<file path="config.mk">
export PLATFORM = asap7
export DESIGN_NAME = pwm_cfg_sched
export DESIGN_NICKNAME = d
export VERILOG_FILES = /design/src/rtl/pwm_pkg.sv /design/src/rtl/rr_arbiter.sv /design/src/rtl/pwm_cfg_sched.sv
export SDC_FILE = /design/constraint.sdc
export NUM_CORES = 1
export LEC_CHECK = 0
export ABC_AREA = 1
export BUFFER_PORTS_ARGS = -buffer_cell BUFx4_ASAP7_75t_R
export CAP_MARGIN = 20
export CORE_MARGIN = 2
export CORE_UTILIZATION = 51
export CORNER = WC
export DETAILED_ROUTE_END_ITERATION = 16
export PLACE_DENSITY = 0.79
export SETUP_SLACK_MARGIN = 50.0
export SYNTH_ARGS = -nofsm -noshare
export SYNTH_HDL_FRONTEND = slang
export SYNTH_SLANG_ARGS = --single-unit
</file>
<file path="constraint.sdc">
# times in ps, capacitances in fF
create_clock -name clk -period 500 [get_ports clk]
set_clock_uncertainty 5 [all_clocks]
set_input_delay 25 -clock clk [delete_from_list [all_inputs] [get_ports clk]]
set_output_delay 25 -clock clk [all_outputs]
set_load 10 [all_outputs]
</file>
<file path="src/rtl/pwm_pkg.sv">
// ============================================================================
// pwm_pkg : shared types, defaults and helpers for the PWM subsystem
// Rev 1.0 : initial release
// ============================================================================
`default_nettype none

package pwm_pkg;

   localparam int PWM_DW = 4;

   typedef enum logic [1:0] {
      ST_IDLE = 2'd0,
      ST_PEND = 2'd1,
      ST_HOLD = 2'd2
   } state_e;

   // LSB position of field idx inside a packed vector of width-bit fields
   function automatic int fld_lsb(input int idx, input int width);
      return idx * width;
   endfunction

endpackage

`default_nettype wire

</file>
<file path="src/rtl/rr_arbiter.sv">
// ============================================================================
// rr_arbiter : round-robin arbiter, priority starts at ptr and wraps upward
// Rev 1.0 : initial release
// ============================================================================
`default_nettype none

module rr_arbiter #(
   parameter int NUM_REQ = 4,
   parameter int IDW     = $clog2(NUM_REQ)
) (
   input  logic [NUM_REQ-1:0] req,
   input  logic [IDW-1:0]     ptr,
   input  logic               en,
   output logic [NUM_REQ-1:0] gnt,
   output logic [IDW-1:0]     idx
);

   int   w_pos;
   logic w_found;

   always_comb begin
      gnt     = '0;
      idx     = '0;
      w_pos   = 0;
      w_found = 1'b0;
      for (int k = 0; k < NUM_REQ; k++) begin
         w_pos = int'(ptr) + k;
         if (w_pos >= NUM_REQ) w_pos = w_pos - NUM_REQ;
         if (en && !w_found && req[w_pos]) begin
            gnt[w_pos] = 1'b1;
            idx        = IDW'(w_pos);
            w_found    = 1'b1;
         end
      end
   end

endmodule

`default_nettype wire

</file>
<file path="src/rtl/pwm_cfg_sched.sv">
// ============================================================================
// pwm_cfg_sched : arbitrates PWM config requests and commits on period ends
// Rev 1.0 : initial release
// ============================================================================
`default_nettype none

module pwm_cfg_sched
   import pwm_pkg::*;
#(
   parameter int NUM_REQ = 4,
   parameter int DW      = PWM_DW,
   parameter int IDW     = $clog2(NUM_REQ)
) (
   input  logic                  clk,
   input  logic                  reset,
   input  logic [NUM_REQ-1:0]    req_valid,
   input  logic [NUM_REQ*DW-1:0] req_d,
   input  logic [NUM_REQ*DW-1:0] req_w,
   output logic [NUM_REQ-1:0]    req_ready,
   input  logic                  period_end,
   output logic [DW-1:0]         d,
   output logic [DW-1:0]         w,
   output logic                  applied,
   output logic [IDW-1:0]        applied_id,
   output logic                  busy
);

   state_e               r_state;
   state_e               w_nxt;
   logic [IDW-1:0]       r_rr_ptr;
   logic [DW-1:0]        r_sh_d;
   logic [DW-1:0]        r_sh_w;
   logic [IDW-1:0]       r_sh_id;
   logic [NUM_REQ-1:0]   w_gnt;
   logic [IDW-1:0]       w_idx;
   logic                 w_accept;
   logic                 w_commit;
   logic [IDW-1:0]       w_ptr_nxt;
   logic [DW-1:0]        w_win_d;
   logic [DW-1:0]        w_win_w;

   // Grants are suppressed while reset is asserted so req_ready reads 0
   rr_arbiter #(
      .NUM_REQ (NUM_REQ),
      .IDW     (IDW)
   ) u_arb (
      .req (req_valid),
      .ptr (r_rr_ptr),
      .en  ((r_state == ST_IDLE) && reset),
      .gnt (w_gnt),
      .idx (w_idx)
   );

   assign req_ready = w_gnt;
   assign w_accept  = |(w_gnt & req_valid);
   assign w_commit  = (r_state == ST_PEND) && period_end;
   assign w_ptr_nxt = (w_idx == IDW'(NUM_REQ - 1)) ? '0 : w_idx + IDW'(1);
   assign w_win_d   = req_d[fld_lsb(int'(w_idx), DW) +: DW];
   assign w_win_w   = req_w[fld_lsb(int'(w_idx), DW) +: DW];

   always_comb begin
      w_nxt = r_state;
      case (r_state)
         ST_IDLE: if (w_accept)   w_nxt = ST_PEND;
         ST_PEND: if (period_end) w_nxt = ST_HOLD;
         ST_HOLD: if (period_end) w_nxt = ST_IDLE;
         default:                 w_nxt = ST_IDLE;
      endcase
   end

   always_ff @(posedge clk or negedge reset) begin
      if (!reset) begin
         r_state    <= ST_IDLE;
         r_rr_ptr   <= '0;
         r_sh_d     <= '0;
         r_sh_w     <= '0;
         r_sh_id    <= '0;
         d          <= '0;
         w          <= '0;
         applied    <= 1'b0;
         applied_id <= '0;
         busy       <= 1'b0;
      end else begin
         r_state <= w_nxt;
         busy    <= (w_nxt != ST_IDLE);
         applied <= w_commit;
         if (w_accept) begin
            r_sh_d   <= w_win_d;
            r_sh_w   <= w_win_w;
            r_sh_id  <= w_idx;
            r_rr_ptr <= w_ptr_nxt;
         end
         if (w_commit) begin
            d          <= r_sh_d;
            w          <= r_sh_w;
            applied_id <= r_sh_id;
         end
      end
   end

endmodule

`default_nettype wire

</file>
; Word level (Yosys, flattened, before mapping)
; Index checks and enable logic that the tools add are counted.
[totals]
ff_bits = 26
latchBits = 0
ramBits = 0
mem_bits_ro = 0
output_inout_bits = 16
mem_count = 0
[op_classes]
n_addsub = 8
mul = 0
div_mod_pow = 0
magnitude_cmp = 12
eq_ne = 3
shift = 2
muxes = 40
bitwise_logic = 4
n_reduce_logical = 19
[op_table]
columns = operator, n
row1 = ">= comparator 32 x 1 -> 1 bit, second input constant", 4
row2 = "< comparator 32 x 4 -> 1 bit, second input constant", 4
row3 = 2-to-1 mux 32 bit, 4
row4 = ">= comparator 32 x 4 -> 1 bit, second input constant", 3
row5 = "subtractor 32 x 4 -> 32 bit, second input constant", 3
row6 = indexed part select 16 x 5 -> 4 bit, 2
row7 = 2-to-1 mux 2 bit, 8
row8 = 2-to-1 mux 4 bit, 4
row9 = 2-to-1 mux 1 bit, 15
row10 = logical AND 1 bit, 13
row11 = bitwise OR 4 bit, 3
row12 = binary-select mux 1 bit (select 2 bit), 4
row13 = demux 1 bit (select 2 bit), 4
row14 = "adder 2 x 2 -> 3 bit, second input constant", 2
row15 = one-hot mux 2 bit (3 select lines), 1
row16 = bitwise AND 4 bit, 1
row17 = "equality test 2 bit, second input constant", 2
row18 = OR reduction 4 bit, 1
row19 = "subtractor 2 x 3 -> 4 bit, second input constant", 1
row20 = "adder 2 x 1 -> 3 bit, second input constant", 1
row21 = ">= comparator 2 x 3 -> 1 bit, second input constant", 1
row22 = logical NOT 1 bit, 3
row23 = "adder 2 x 1 -> 2 bit, second input constant", 1
row24 = "equality test 2 x 1 -> 1 bit, second input constant", 1
row25 = 2 further kinds, 2

; Longest topological paths before layout
; Gate-level depths: netlist of run 1.
[depth]
ltp_word = 24
depth_mapped = 15
mapped_depth_nobuf = 11

; Cells and area by module
; Synthesis of run 1 repeated with hierarchy kept, for this count alone.
[hier_totals]
cells_unflattened = 266
hier_area_um2 = 35.429
[modules_own_cells]
columns = module, instances, cells_per_inst, area_each_um2, seq_area_each_um2
row1 = pwm_cfg_sched, 1, 182, 25.996, 9.856
row2 = rr_arbiter, 1, 84, 9.433, 0.000

; Least setup slack after synthesis of run 1
; Ideal clock, no wire load.
[synth_path]
path_kind = register to register
start = register r_rr_ptr[1]
end = register r_sh_d[0]
t_arrival_ps = 505.1
required_time_ps = 458.6
slack_ps = -46.5
path_stages_with_launch = 13
path_buffers = 2
cell_sequence = DFFASRHQNx1 BUFx6f XNOR2x2 OAI21x1 NAND2x1 NAND2x2 NOR2x2 AOI21x1 NAND2x2 NOR2x2 AND2x4 BUFx12f OAI21x1
[synth_between]
elab_chain_len = 21
elab_cells_between_ends = 74
classes_between = add/sub: 7 / order compare: 12 / shift: 1 / mux: 35 / bitwise: 4 / reduce/logical: 15
[synth_rtl]
columns = item, line_no
row1 = "start, declared", pwm_cfg_sched.sv:30  ; logic [IDW-1:0] r_rr_ptr;
row2 = "start signal, assigned", pwm_cfg_sched.sv:91  ; r_rr_ptr <= w_ptr_nxt;
row3 = branches (longest 18 deep; another with subtractor 32 x 4 -> 32 bit), n/a
row4 = 2-to-1 mux 4 bit (*), rr_arbiter.sv:29  ; if (en && !w_found && req[w_pos]) begin
row5 = net req_ready[0], pwm_cfg_sched.sv:19  ; output logic [NUM_REQ-1:0] req_ready,
row6 = bitwise AND 4 bit (*), pwm_cfg_sched.sv:55  ; assign w_accept = |(w_gnt & req_valid);
row7 = OR reduction 4 bit (*), pwm_cfg_sched.sv:55
row8 = "end signal, assigned", pwm_cfg_sched.sv:88  ; r_sh_d <= w_win_d;
row9 = "end, declared", pwm_cfg_sched.sv:31  ; logic [DW-1:0] r_sh_d;
; Mark *: on every way through the listed nets, which the timed path passes. The select of a mux whose other input is x is not followed.
; A chain may end at the register's enable or synchronous reset.

; Final worst setup path of run 1
[layout_path]
start = register r_rr_ptr[0]
end = output req_ready[3]
[layout_between]
elab_chain_len = 19
elab_cells_between_ends = 67
classes_between = add/sub: 7 / order compare: 12 / mux: 31 / bitwise: 3 / reduce/logical: 14
[layout_rtl]
columns = item, line_no
row1 = branches (longest 18 deep; another with subtractor 32 x 4 -> 32 bit), n/a
row2 = 2-to-1 mux 4 bit (*), rr_arbiter.sv:29
row3 = "end, declared", pwm_cfg_sched.sv:19
; Mark *: on every way between the ends. The select of a mux whose other input is x is not followed.

==> results.json, run 1 <==
{
  "p_leak_uw": 0.567,
  "p_per_area_mw_per_mm2": 12400,
  "synth.largest_area_cell": "DFFASRHQNx1",
  "drtIter0Drc": 57,
  "port_buffers": 54,
  "drc": 0,
  "ios": 55,
  "die_width_um": 12.2,
  "core_area_sq_um": 63.8,
  "irDropWorstVdd_mv": 3.74,
  "numCtsBuffers": 3,
  "reg2regPathDepth": 15,
  "layout_common_cells": "50 x BUFx4, 46 x BUFx2, 37 x OAI21x1",
  "crit_cells": 12,
  "vias_per_cell": 5.68,
  "fmax_mhz": 1690,
  "cp-end-kind": "output pin",
  "cts_tree": "done",
  "period_needed_ps": 591,
  "syn_area_sq_um": 34.5,
  "whs_endpoint": "r_sh_w[3]",
  "cp_max_fo": 5,
  "yosysUniqueCellTypes": 28,
  "regArea_sq_um": 9.86,
  "p_total_uw": 617,
  "placedInstanceArea_sq_um": 45.1,
  "via_count": 2645,
  "area_delta_synth_final_pct": 44.1,
  "min_from": "req_w[3]",
  "reg2reg_slack_ps": -84,
  "yosys_warnings": 1,
  "crit_family": "buffers and inverters",
  "critPathMaxStageDelay_ps": 111,
  "first_pass_iters": 2,
  "ys_ff_latch": 26,
  "crit_arrival_ps": 561,
  "routed_wl_um": 746,
  "die_area_sq_um": 149,
  "hold_viol": 0,
  "yosys-top-cells-area": "DFFASRHQNx1 29%, OAI21x1 13%, NAND3x1 12%",
  "final_area_sq_um": 49.7,
  "grt_util_all_layers_pct": 6.04,
  "cts_root_buf": "BUFx2",
  "max_cap_viol_count": 0,
  "dp_slack_ps": -35.1,
  "run_status": "finished, violations left",
  "finalNetCount": 448,
  "num_antenna_cells": 0,
  "critPathBufInv": 5,
  "die_h_um": 12.2,
  "critical_path_class": "flip-flop to output pin",
  "slew_viol_final": 0,
  "synthFlopType": "DFFASRHQNx1",
  "start_util_pct": 54.0,
  "holdWs_ps": 5.10,
  "gp_congestion": 0.551,
  "setup_violations": 18,
  "crit_required_ps": 470,
  "drtAntennaViolNets": 0,
  "worstMarginPinSlew_ps": 168,
  "yosysTopAreaCellShare_pct": 28.6,
  "drive_gt1_share_pct": 41.9,
  "rr_startpoint": "r_rr_ptr[0]",
  "seq_area_frac_synth_pct": 28.6,
  "grt_pass1_wl_um": 1200,
  "multi_input_area_sq_um": 21.6,
  "syn_inst": 264,
  "htree_num_levels": 1,
  "final_util_pct": 77.8,
  "post_drt_wl_per_cell_um": 1.60,
  "worstPathCellList": "BUFx6f, XNOR2x2, BUFx6f, OAI21x1, NAND2x1, AOI21x1, BUFx3, OAI21x1, NAND2x2, INVx2, AND2x4, BUFx12f",
  "grt.overflow.total": 0,
  "clock_path_buffers": 2,
  "grt_pass1_vias": 2574,
  "grt_max_degree": 27,
  "clock-sinks": 26,
  "min_period_over_period_pct": 118,
  "cts.clk_slew.worst_paths_ps": 68,
  "min_path_cells": 5,
  "async_flop_share_pct": 100,
  "clk_latency_ps": 75,
  "fill_cells": 302,
  "rsz0062_at_grt": "true",
  "worstReg2RegEnd": "r_sh_w[3]",
  "cp_slowest_cell": "DFFASRHQNx1",
  "slew_headroom_pct": 47.5,
  "num_rows": 29,
  "setup_ws_ps": -91.0,
  "dpl.hpwl_um": 596,
  "setup.worst_path.start_class": "flip-flop",
  "syn_avg_cell_area_sq_um": 0.131,
  "mostFrequentLayoutCell": "BUFx4",
  "hold_path_class": "input pin to flip-flop",
  "violations": "setup timing"
}
==> sequential cells by signal, summed over array words and instances (netlist names) <==
register / count
d: 4
r_sh_d: 4
r_sh_w: 4
w: 4
applied_id: 2
r_rr_ptr: 2
r_sh_id: 2
r_state: 2
applied: 1
busy: 1
==> cell usage after synthesis (2+ instances only) <==
library cell  instances
OA21x2                2
AND3x1                4
DFFASRHQNx1          26
AOI21x1              29
NAND3x1              25
BUFx12f               2
OAI21x1              37
NAND2x1              18
BUFx3                 4
BUFx6f                6
NOR2x2                4
AND2x2                5
NOR2x1               36
BUFx5                 2
BUFx2                 2
INVx1                36
NAND2x2               5
AO21x1               10
NOR3x1                2
==> worst max-delay path by stage <==
stage                 from      endpoint
2_1_floorplan  r_rr_ptr[1]     r_sh_d[0]
5_1_grt        r_rr_ptr[0]  req_ready[3]
4_1_cts        r_rr_ptr[0]  req_ready[3]
6_report       r_rr_ptr[0]  req_ready[3]
3_5_place_dp   r_rr_ptr[0]          busy
3_3_place_gp   r_rr_ptr[0]     r_sh_w[0]
==> per-layer routing <==
metal  global-route usage, %  wire length (um)
M5                      2.29                35
M7                         0                 0
M3                      12.5               382
M6                         0                 0
M2                      12.7               252
M4                      1.81                76
==> per-stage QoR <==
stage / TNS, ps / cells
2_1_floorplan: -582 / 289
3_3_place_gp: -369 / 427
3_5_place_dp: -504 / 427
4_1_cts: -1149 / 452
5_1_grt: -1638 / 466
6_report: -1326 / 466
==> power breakdown <==
group          internal [uW]  switching [uW]  total, uW  leakage (uW)
sequential              80.8            12.4       93.2        0.0598
combinational            217             287        505         0.503
clock                   5.61            14.1       19.7       0.00389
==> tightest hold or removal path, delay by kind of cell <==
kind	cells	cell delay, ps
and+or+nand+nor	1	22
AOI/OAI and AO/OA	3	40
buffers and inverters	1	34
==> logic make-up (layout without fill, tap and decap cells) <==
logic type | count (synthesis) | after routing | share of synthesized area [%]
DFF | 26 | 26 | 28.6
xor gates and xnor gates | 2 | 2 | 0.930
AOI/OAI and AO/OA | 79 | 79 | 25.9
other | 1 | 26 | 0.127
buffers and inverters | 55 | 173 | 11.5
and+or+nand+nor | 101 | 102 | 33.0
==> cell type report <==
class | instances | area share, %
Clock buffer | 3 | 0.440
Clock inverter | 1 | 0.147
Inverter | 38 | 3.81
Multi-Input combinational cell | 183 | 43.4
Sequential cell | 26 | 19.8
Tap cell | 58 | 3.40
Tie cell | 26 | 2.29
Timing Repair Buffer | 131 | 26.7
==> repair_timing <==
action,4_1_cts,5_1_grt
endpoints found under the setup margin,18,18
setup buffers,15,2
pin swaps,19,11
resized for setup,34,2
gates cloned,2,1
hold buffers,4,11
hold endpoints to repair,30,7
No activity file was read; power rests on OpenSTA's default activity.
==> inputs of run 2 (changes only) <==
Settings changed: SETUP_SLACK_MARGIN 50.0 to default.
==> run 2 against run 1 <==
Compared with the run above:
- the flow finishes with violations (hold timing, setup timing)
- total power up 2.0%
- critical path depth unchanged
- highest routed layer unchanged
- cell count down 1.9%
- utilization down 0.84 points
- die area unchanged
- wire length up 3.9%
- final area down 1.1%
- global-route usage up 0.30 points
- hold slack worse by 5.7 ps
- maximum frequency down 0.46%
==> results.json, run 2 (synthesis gave the netlist of run 1 again) <==
{
  "fill_cells": 276,
  "drive_gt1_share_pct": 40.1,
  "clock-sinks": 26,
  "cp-end-kind": "output pin",
  "dpl.hpwl_um": 582,
  "placedInstanceArea_sq_um": 44.4,
  "sw_frac_of_total_pct": 50.6,
  "port_buffers": 54,
  "clk_latency_ps": 73,
  "numCtsBuffers": 3,
  "p_per_area_mw_per_mm2": 12800,
  "slew_headroom_pct": 47.4,
  "cts.clk_slew.worst_paths_ps": 65,
  "fmax_mhz": 1680,
  "setup.worst_path.start_class": "flip-flop",
  "post_drt_wl_per_cell_um": 1.70,
  "via_count": 2777,
  "p_leak_uw": 0.559,
  "violations": "hold timing, setup timing",
  "critical_path_class": "flip-flop to output pin",
  "worstMarginPinSlew_ps": 168,
  "cts_root_buf": "BUFx2",
  "irDropWorstVdd_mv": 4.36,
  "mostFrequentLayoutCell": "BUFx4",
  "first_pass_iters": 2,
  "combPwrFrac_pct": 82.2,
  "setup_violations": 18,
  "num_antenna_cells": 0,
  "drc": 0,
  "switching_power_uw": 319,
  "drtAntennaViolNets": 0,
  "period_needed_ps": 594,
  "die_width_um": 12.2,
  "htree_num_levels": 1,
  "gp_congestion": 0.536,
  "grt.overflow.total": 0,
  "slew_viol_final": 0,
  "p_int_uw": 310,
  "grt_pass1_vias": 2635,
  "crit_arrival_ps": 564,
  "finalNetCount": 440,
  "vias_per_cell": 6.08,
  "grt_pass1_wl_um": 1270,
  "ios": 55,
  "routed_wl_um": 775,
  "final_area_sq_um": 49.2,
  "die_area_sq_um": 149,
  "crit_required_ps": 470,
  "cts_tree": "done",
  "rsz0062_at_grt": "true",
  "grt_util_all_layers_pct": 6.34,
  "area_delta_synth_final_pct": 42.5,
  "grt_max_degree": 27,
  "core_area_sq_um": 63.8,
  "max_cap_viol_count": 0,
  "run_status": "finished, violations left",
  "clock_path_buffers": 2,
  "start_util_pct": 54.0,
  "min_period_over_period_pct": 119,
  "clkPwrFrac_pct": 2.9,
  "hold_path_class": "input pin to asynchronous set/reset pin",
  "setup_ws_ps": -93.8,
  "holdWs_ps": -0.571,
  "num_rows": 29,
  "hold_viol": 11,
  "seqPwrFrac_pct": 14.9,
  "cp_max_fo": 5,
  "drtIter0Drc": 48,
  "layout_common_cells": "50 x BUFx4, 37 x OAI21x1, 35 x NOR2x1",
  "die_h_um": 12.2,
  "reg2regPathDepth": 13
}
-- run 2: cell count changes in the layout (fill, tap and decap cells not counted), sizes merged --
cell  change
BUF       -8
INV       -1
-- run 2: final cells by class --
class,instances,area (sq um),share of cell area (%)
multi-input cells,183,21.5,43.7
clock buffers,3,0.219,0.445
well taps,58,1.69,3.44
repair buffers,123,12.9,26.3
inverters,38,1.84,3.74
flip-flops and latches,26,9.86,20.0
tie cells,26,1.14,2.31
-- run 2: routing by layer --
metal | track usage (%) | up-vias | routed length (um)
M4 | 1.27 | 29 | 69
M7 | 0 | - | 0
M6 | 0 | 0 | 0
M5 | 2.43 | 0 | 38
M3 | 12.9 | 141 | 380
M2 | 14.0 | 1517 | 287
M1 | - | 1090 | -
-- run 2: critical path, cell delays in order (launching register included) --
cell,delay (ps)
DFFASRHQNx1,121
BUFx3,46
XNOR2x2,57
BUFx3,34
OAI21x1,16
NAND2x1,28
NOR2x1,27
AOI22x1,33
NAND2x1,24
BUFx3,34
NAND2x2,23
INVx3,12
BUFx6f,33
-- run 2: through the flow --
stage,instances,worst slack (ps),util (%),setup TNS [ps],total power [uW]
final,457,-93.8,77.0,-1305,629
after global routing,457,-117,77.0,-1684,653
after CTS,455,-98.3,76.3,-1147,620
after detailed placement,424,-46.8,69.5,-654,526
after global placement,424,-39.9,69.5,-513,522
after floorplan,289,-46.4,-,-593,452
-- run 2: final timing paths --
kind / from / to / slack, ps
worst max-delay path: r_rr_ptr[0] / req_ready[2] / -94
worst min-delay path: reset / r_sh_w[0] / -0.6
worst max register to register: r_rr_ptr[0] / r_sh_d[1] / -75
worst min register to register: r_sh_id[0] / r_sh_id[0] / 80
max in group asynchronous: reset / r_sh_w[3] / 448
min in group clk: req_w[10] / r_sh_w[2] / 0.3
-- run 2: power by group through the flow --
stage | clock network, uW | registers (uW) | logic [uW]
final | 18.3 | 94.0 | 517
after global routing | 19.4 | 95.4 | 538
after CTS | 18.0 | 93.9 | 508
after detailed placement | 0 | 95.2 | 431
after global placement | 0 | 94.3 | 428
after floorplan | 0 | 92.3 | 360
-- run 2: timing repair --
item / CTS / global route
hold buffers: 1 / 0
setup endpoints to repair: 18 / 18
pin swaps: 26 / 13
resized for setup: 49 / 8
setup buffers: 24 / 4
gates cloned: 7 / 0
hold endpoints to repair: 2 / 0
==> inputs of run 3 (changes only) <==
Settings changed: CORE_ASPECT_RATIO from default to 1.25.
==> run 3 against run 2 <==
Compared with the run above:
- the run ends with setup timing unresolved
- critical path depth shrank 1
- cell count grew 0.66%
- combinational power shrank 4.8%
- hold slack gained 4.4 ps
- maximum frequency grew 2.4%
- sequential power shrank 0.6%
- die area grew 0.28%
- final area is essentially flat
- total power shrank 4.2%
- global-route usage shrank 0.22 points
- sequential share of layout area is essentially flat
==> results.json, run 3 (synthesis gave the netlist of run 1 again) <==
{
  "cp_slowest_cell": "DFFASRHQNx1",
  "period_needed_ps": 580,
  "hold_viol": 0,
  "port_buffers": 54,
  "num_antenna_cells": 0,
  "dpl.hpwl_um": 581,
  "reg2reg_slack_ps": -75,
  "seqPwrFrac_pct": 15.5,
  "setup.worst_path.start_class": "flip-flop",
  "cp_max_fo": 6,
  "post_drt_wl_per_cell_um": 1.59,
  "p_leak_uw": 0.542,
  "reg2regPathDepth": 14,
  "violations": "setup timing",
  "critPathMaxStageDelay_ps": 114,
  "p_int_uw": 289,
  "num_rows": 33,
  "sw_frac_of_total_pct": 52.0,
  "grt_util_all_layers_pct": 6.11,
  "m3_length_um": 373,
  "drive_gt1_share_pct": 40.4,
  "cts.clk_slew.worst_paths_ps": 61,
  "drtAntennaViolNets": 0,
  "die_h_um": 13.2,
  "m2_length_um": 262,
  "min_path_cells": 5,
  "drtIter0Drc": 84,
  "grt_max_degree": 27,
  "cp-end-kind": "output pin",
  "final_util_pct": 75.7,
  "p_per_area_mw_per_mm2": 12300,
  "grt.overflow.total": 0,
  "slew_viol_final": 0,
  "start_util_pct": 53.1,
  "slew_headroom_pct": 47.0,
  "mostFrequentLayoutCell": "BUFx4",
  "max_cap_viol_count": 0,
  "die_area_sq_um": 150,
  "drc": 0,
  "top_layer": "M5",
  "first_pass_iters": 3,
  "die_width_um": 11.4,
  "critPathBufInv": 4,
  "via_count": 2640,
  "cts_tree": "done",
  "htree_num_levels": 1,
  "clkPwrFrac_pct": 3.0,
  "setup_violations": 18,
  "setup_ws_ps": -79.8,
  "finalNetCount": 435,
  "clock-sinks": 26,
  "vias_per_cell": 5.74,
  "dp_slack_ps": -43.2,
  "path_common_cell": "BUFx6f",
  "cts_root_buf": "BUFx2",
  "setup-tns-final_ps": -1153,
  "crit_required_ps": 470,
  "core_area_sq_um": 65.0,
  "worstMarginPinSlew_ps": 170,
  "crit_family": "buffers and inverters",
  "min_period_over_period_pct": 116,
  "hold_path_class": "input pin to flip-flop",
  "area_delta_synth_final_pct": 42.6,
  "switching_power_uw": 313,
  "run_status": "finished, violations left",
  "wl_m4_um": 59,
  "ios": 55,
  "layout_common_cells": "50 x BUFx4, 43 x BUFx2, 37 x OAI21x1",
  "irDropWorstVdd_mv": 4.55,
  "fmax_mhz": 1720,
  "rsz0062_at_grt": "true",
  "crit_arrival_ps": 550,
  "clk_latency_ps": 72,
  "combPwrFrac_pct": 81.6,
  "numCtsBuffers": 3,
  "gp_congestion": 0.547,
  "grt_pass1_vias": 2639,
  "worstPathCellList": "BUFx6f, XOR2x2, OAI21x1, NAND2x1, NAND2x2, BUFx6f, OAI21x1, NAND2x1, INVx1, AND2x2, BUFx6f",
  "crit_cells": 11,
  "clock_path_buffers": 2,
  "critical_path_class": "flip-flop to output pin",
  "fill_cells": 295,
  "routed_wl_um": 730,
  "grt_pass1_wl_um": 1220
}
-- run 3: worst min-delay path: stages --
cell and delay, ps:
BUFx4 34, OAI21x1 12, AOI21x1 13, NOR2x1 17, OAI21x1 14
-- run 3: power groups by stage --
stage               clock (uW)  combinational, uW  sequential (uW)
finish                    17.8                492             93.4
global placement             0                431             93.8
detailed placement           0                434             94.6
global route              19.5                515             94.8
floorplan                    0                360             92.3
CTS                       17.9                486             93.3
-- run 3: stage by stage --
stage	instances	total power, uW	hold slack, ps	instance area (sq um)
finish	460	603	3.82	49.2
global route	460	629	0.513	49.2
CTS	451	597	1.79	48.3
detailed placement	434	529	81.3	45.0
global placement	434	524	79.8	45.0
floorplan	289	452	-8.25	35.7
-- run 3: worst paths after layout --
check / end / startpoint
max: req_ready[3] / r_rr_ptr[0]
min: r_sh_d[3] / req_d[11]
max reg2reg: r_sh_d[0] / r_rr_ptr[0]
min reg2reg: r_sh_id[1] / r_sh_id[1]
max in group asynchronous: r_sh_w[1] / reset
min in group asynchronous: w[3] / reset
-- run 3: cell type report --
| cell class | instances | area (sq um) | area share (%) |
|---|---|---|---|
| clock buffers | 3 | 0.219 | 0.445 |
| multi-input cells | 183 | 22.3 | 45.3 |
| flip-flops and latches | 26 | 9.86 | 20.0 |
| well taps | 66 | 1.92 | 3.91 |
| inverters | 38 | 1.79 | 3.65 |
| repair buffers | 118 | 12.0 | 24.4 |
| tie cells | 26 | 1.14 | 2.31 |
-- run 3: what timing repair did --
item                                   in CTS  in global routing
endpoints found under the hold margin       2                 10
gates resized for setup                    36                  3
pin swaps                                  19                  6
setup buffers                              11                  2
cloned                                      3                  0
hold buffers                                1                  7
setup endpoints to repair                  18                 18
-- run 3: layer usage --
metal	GRT usage [%]	up-vias
M5	2.35	0
M7	0	-
M4	1.26	27
M6	0	0
M1	-	1075
M2	13.1	1411
M3	12.8	127
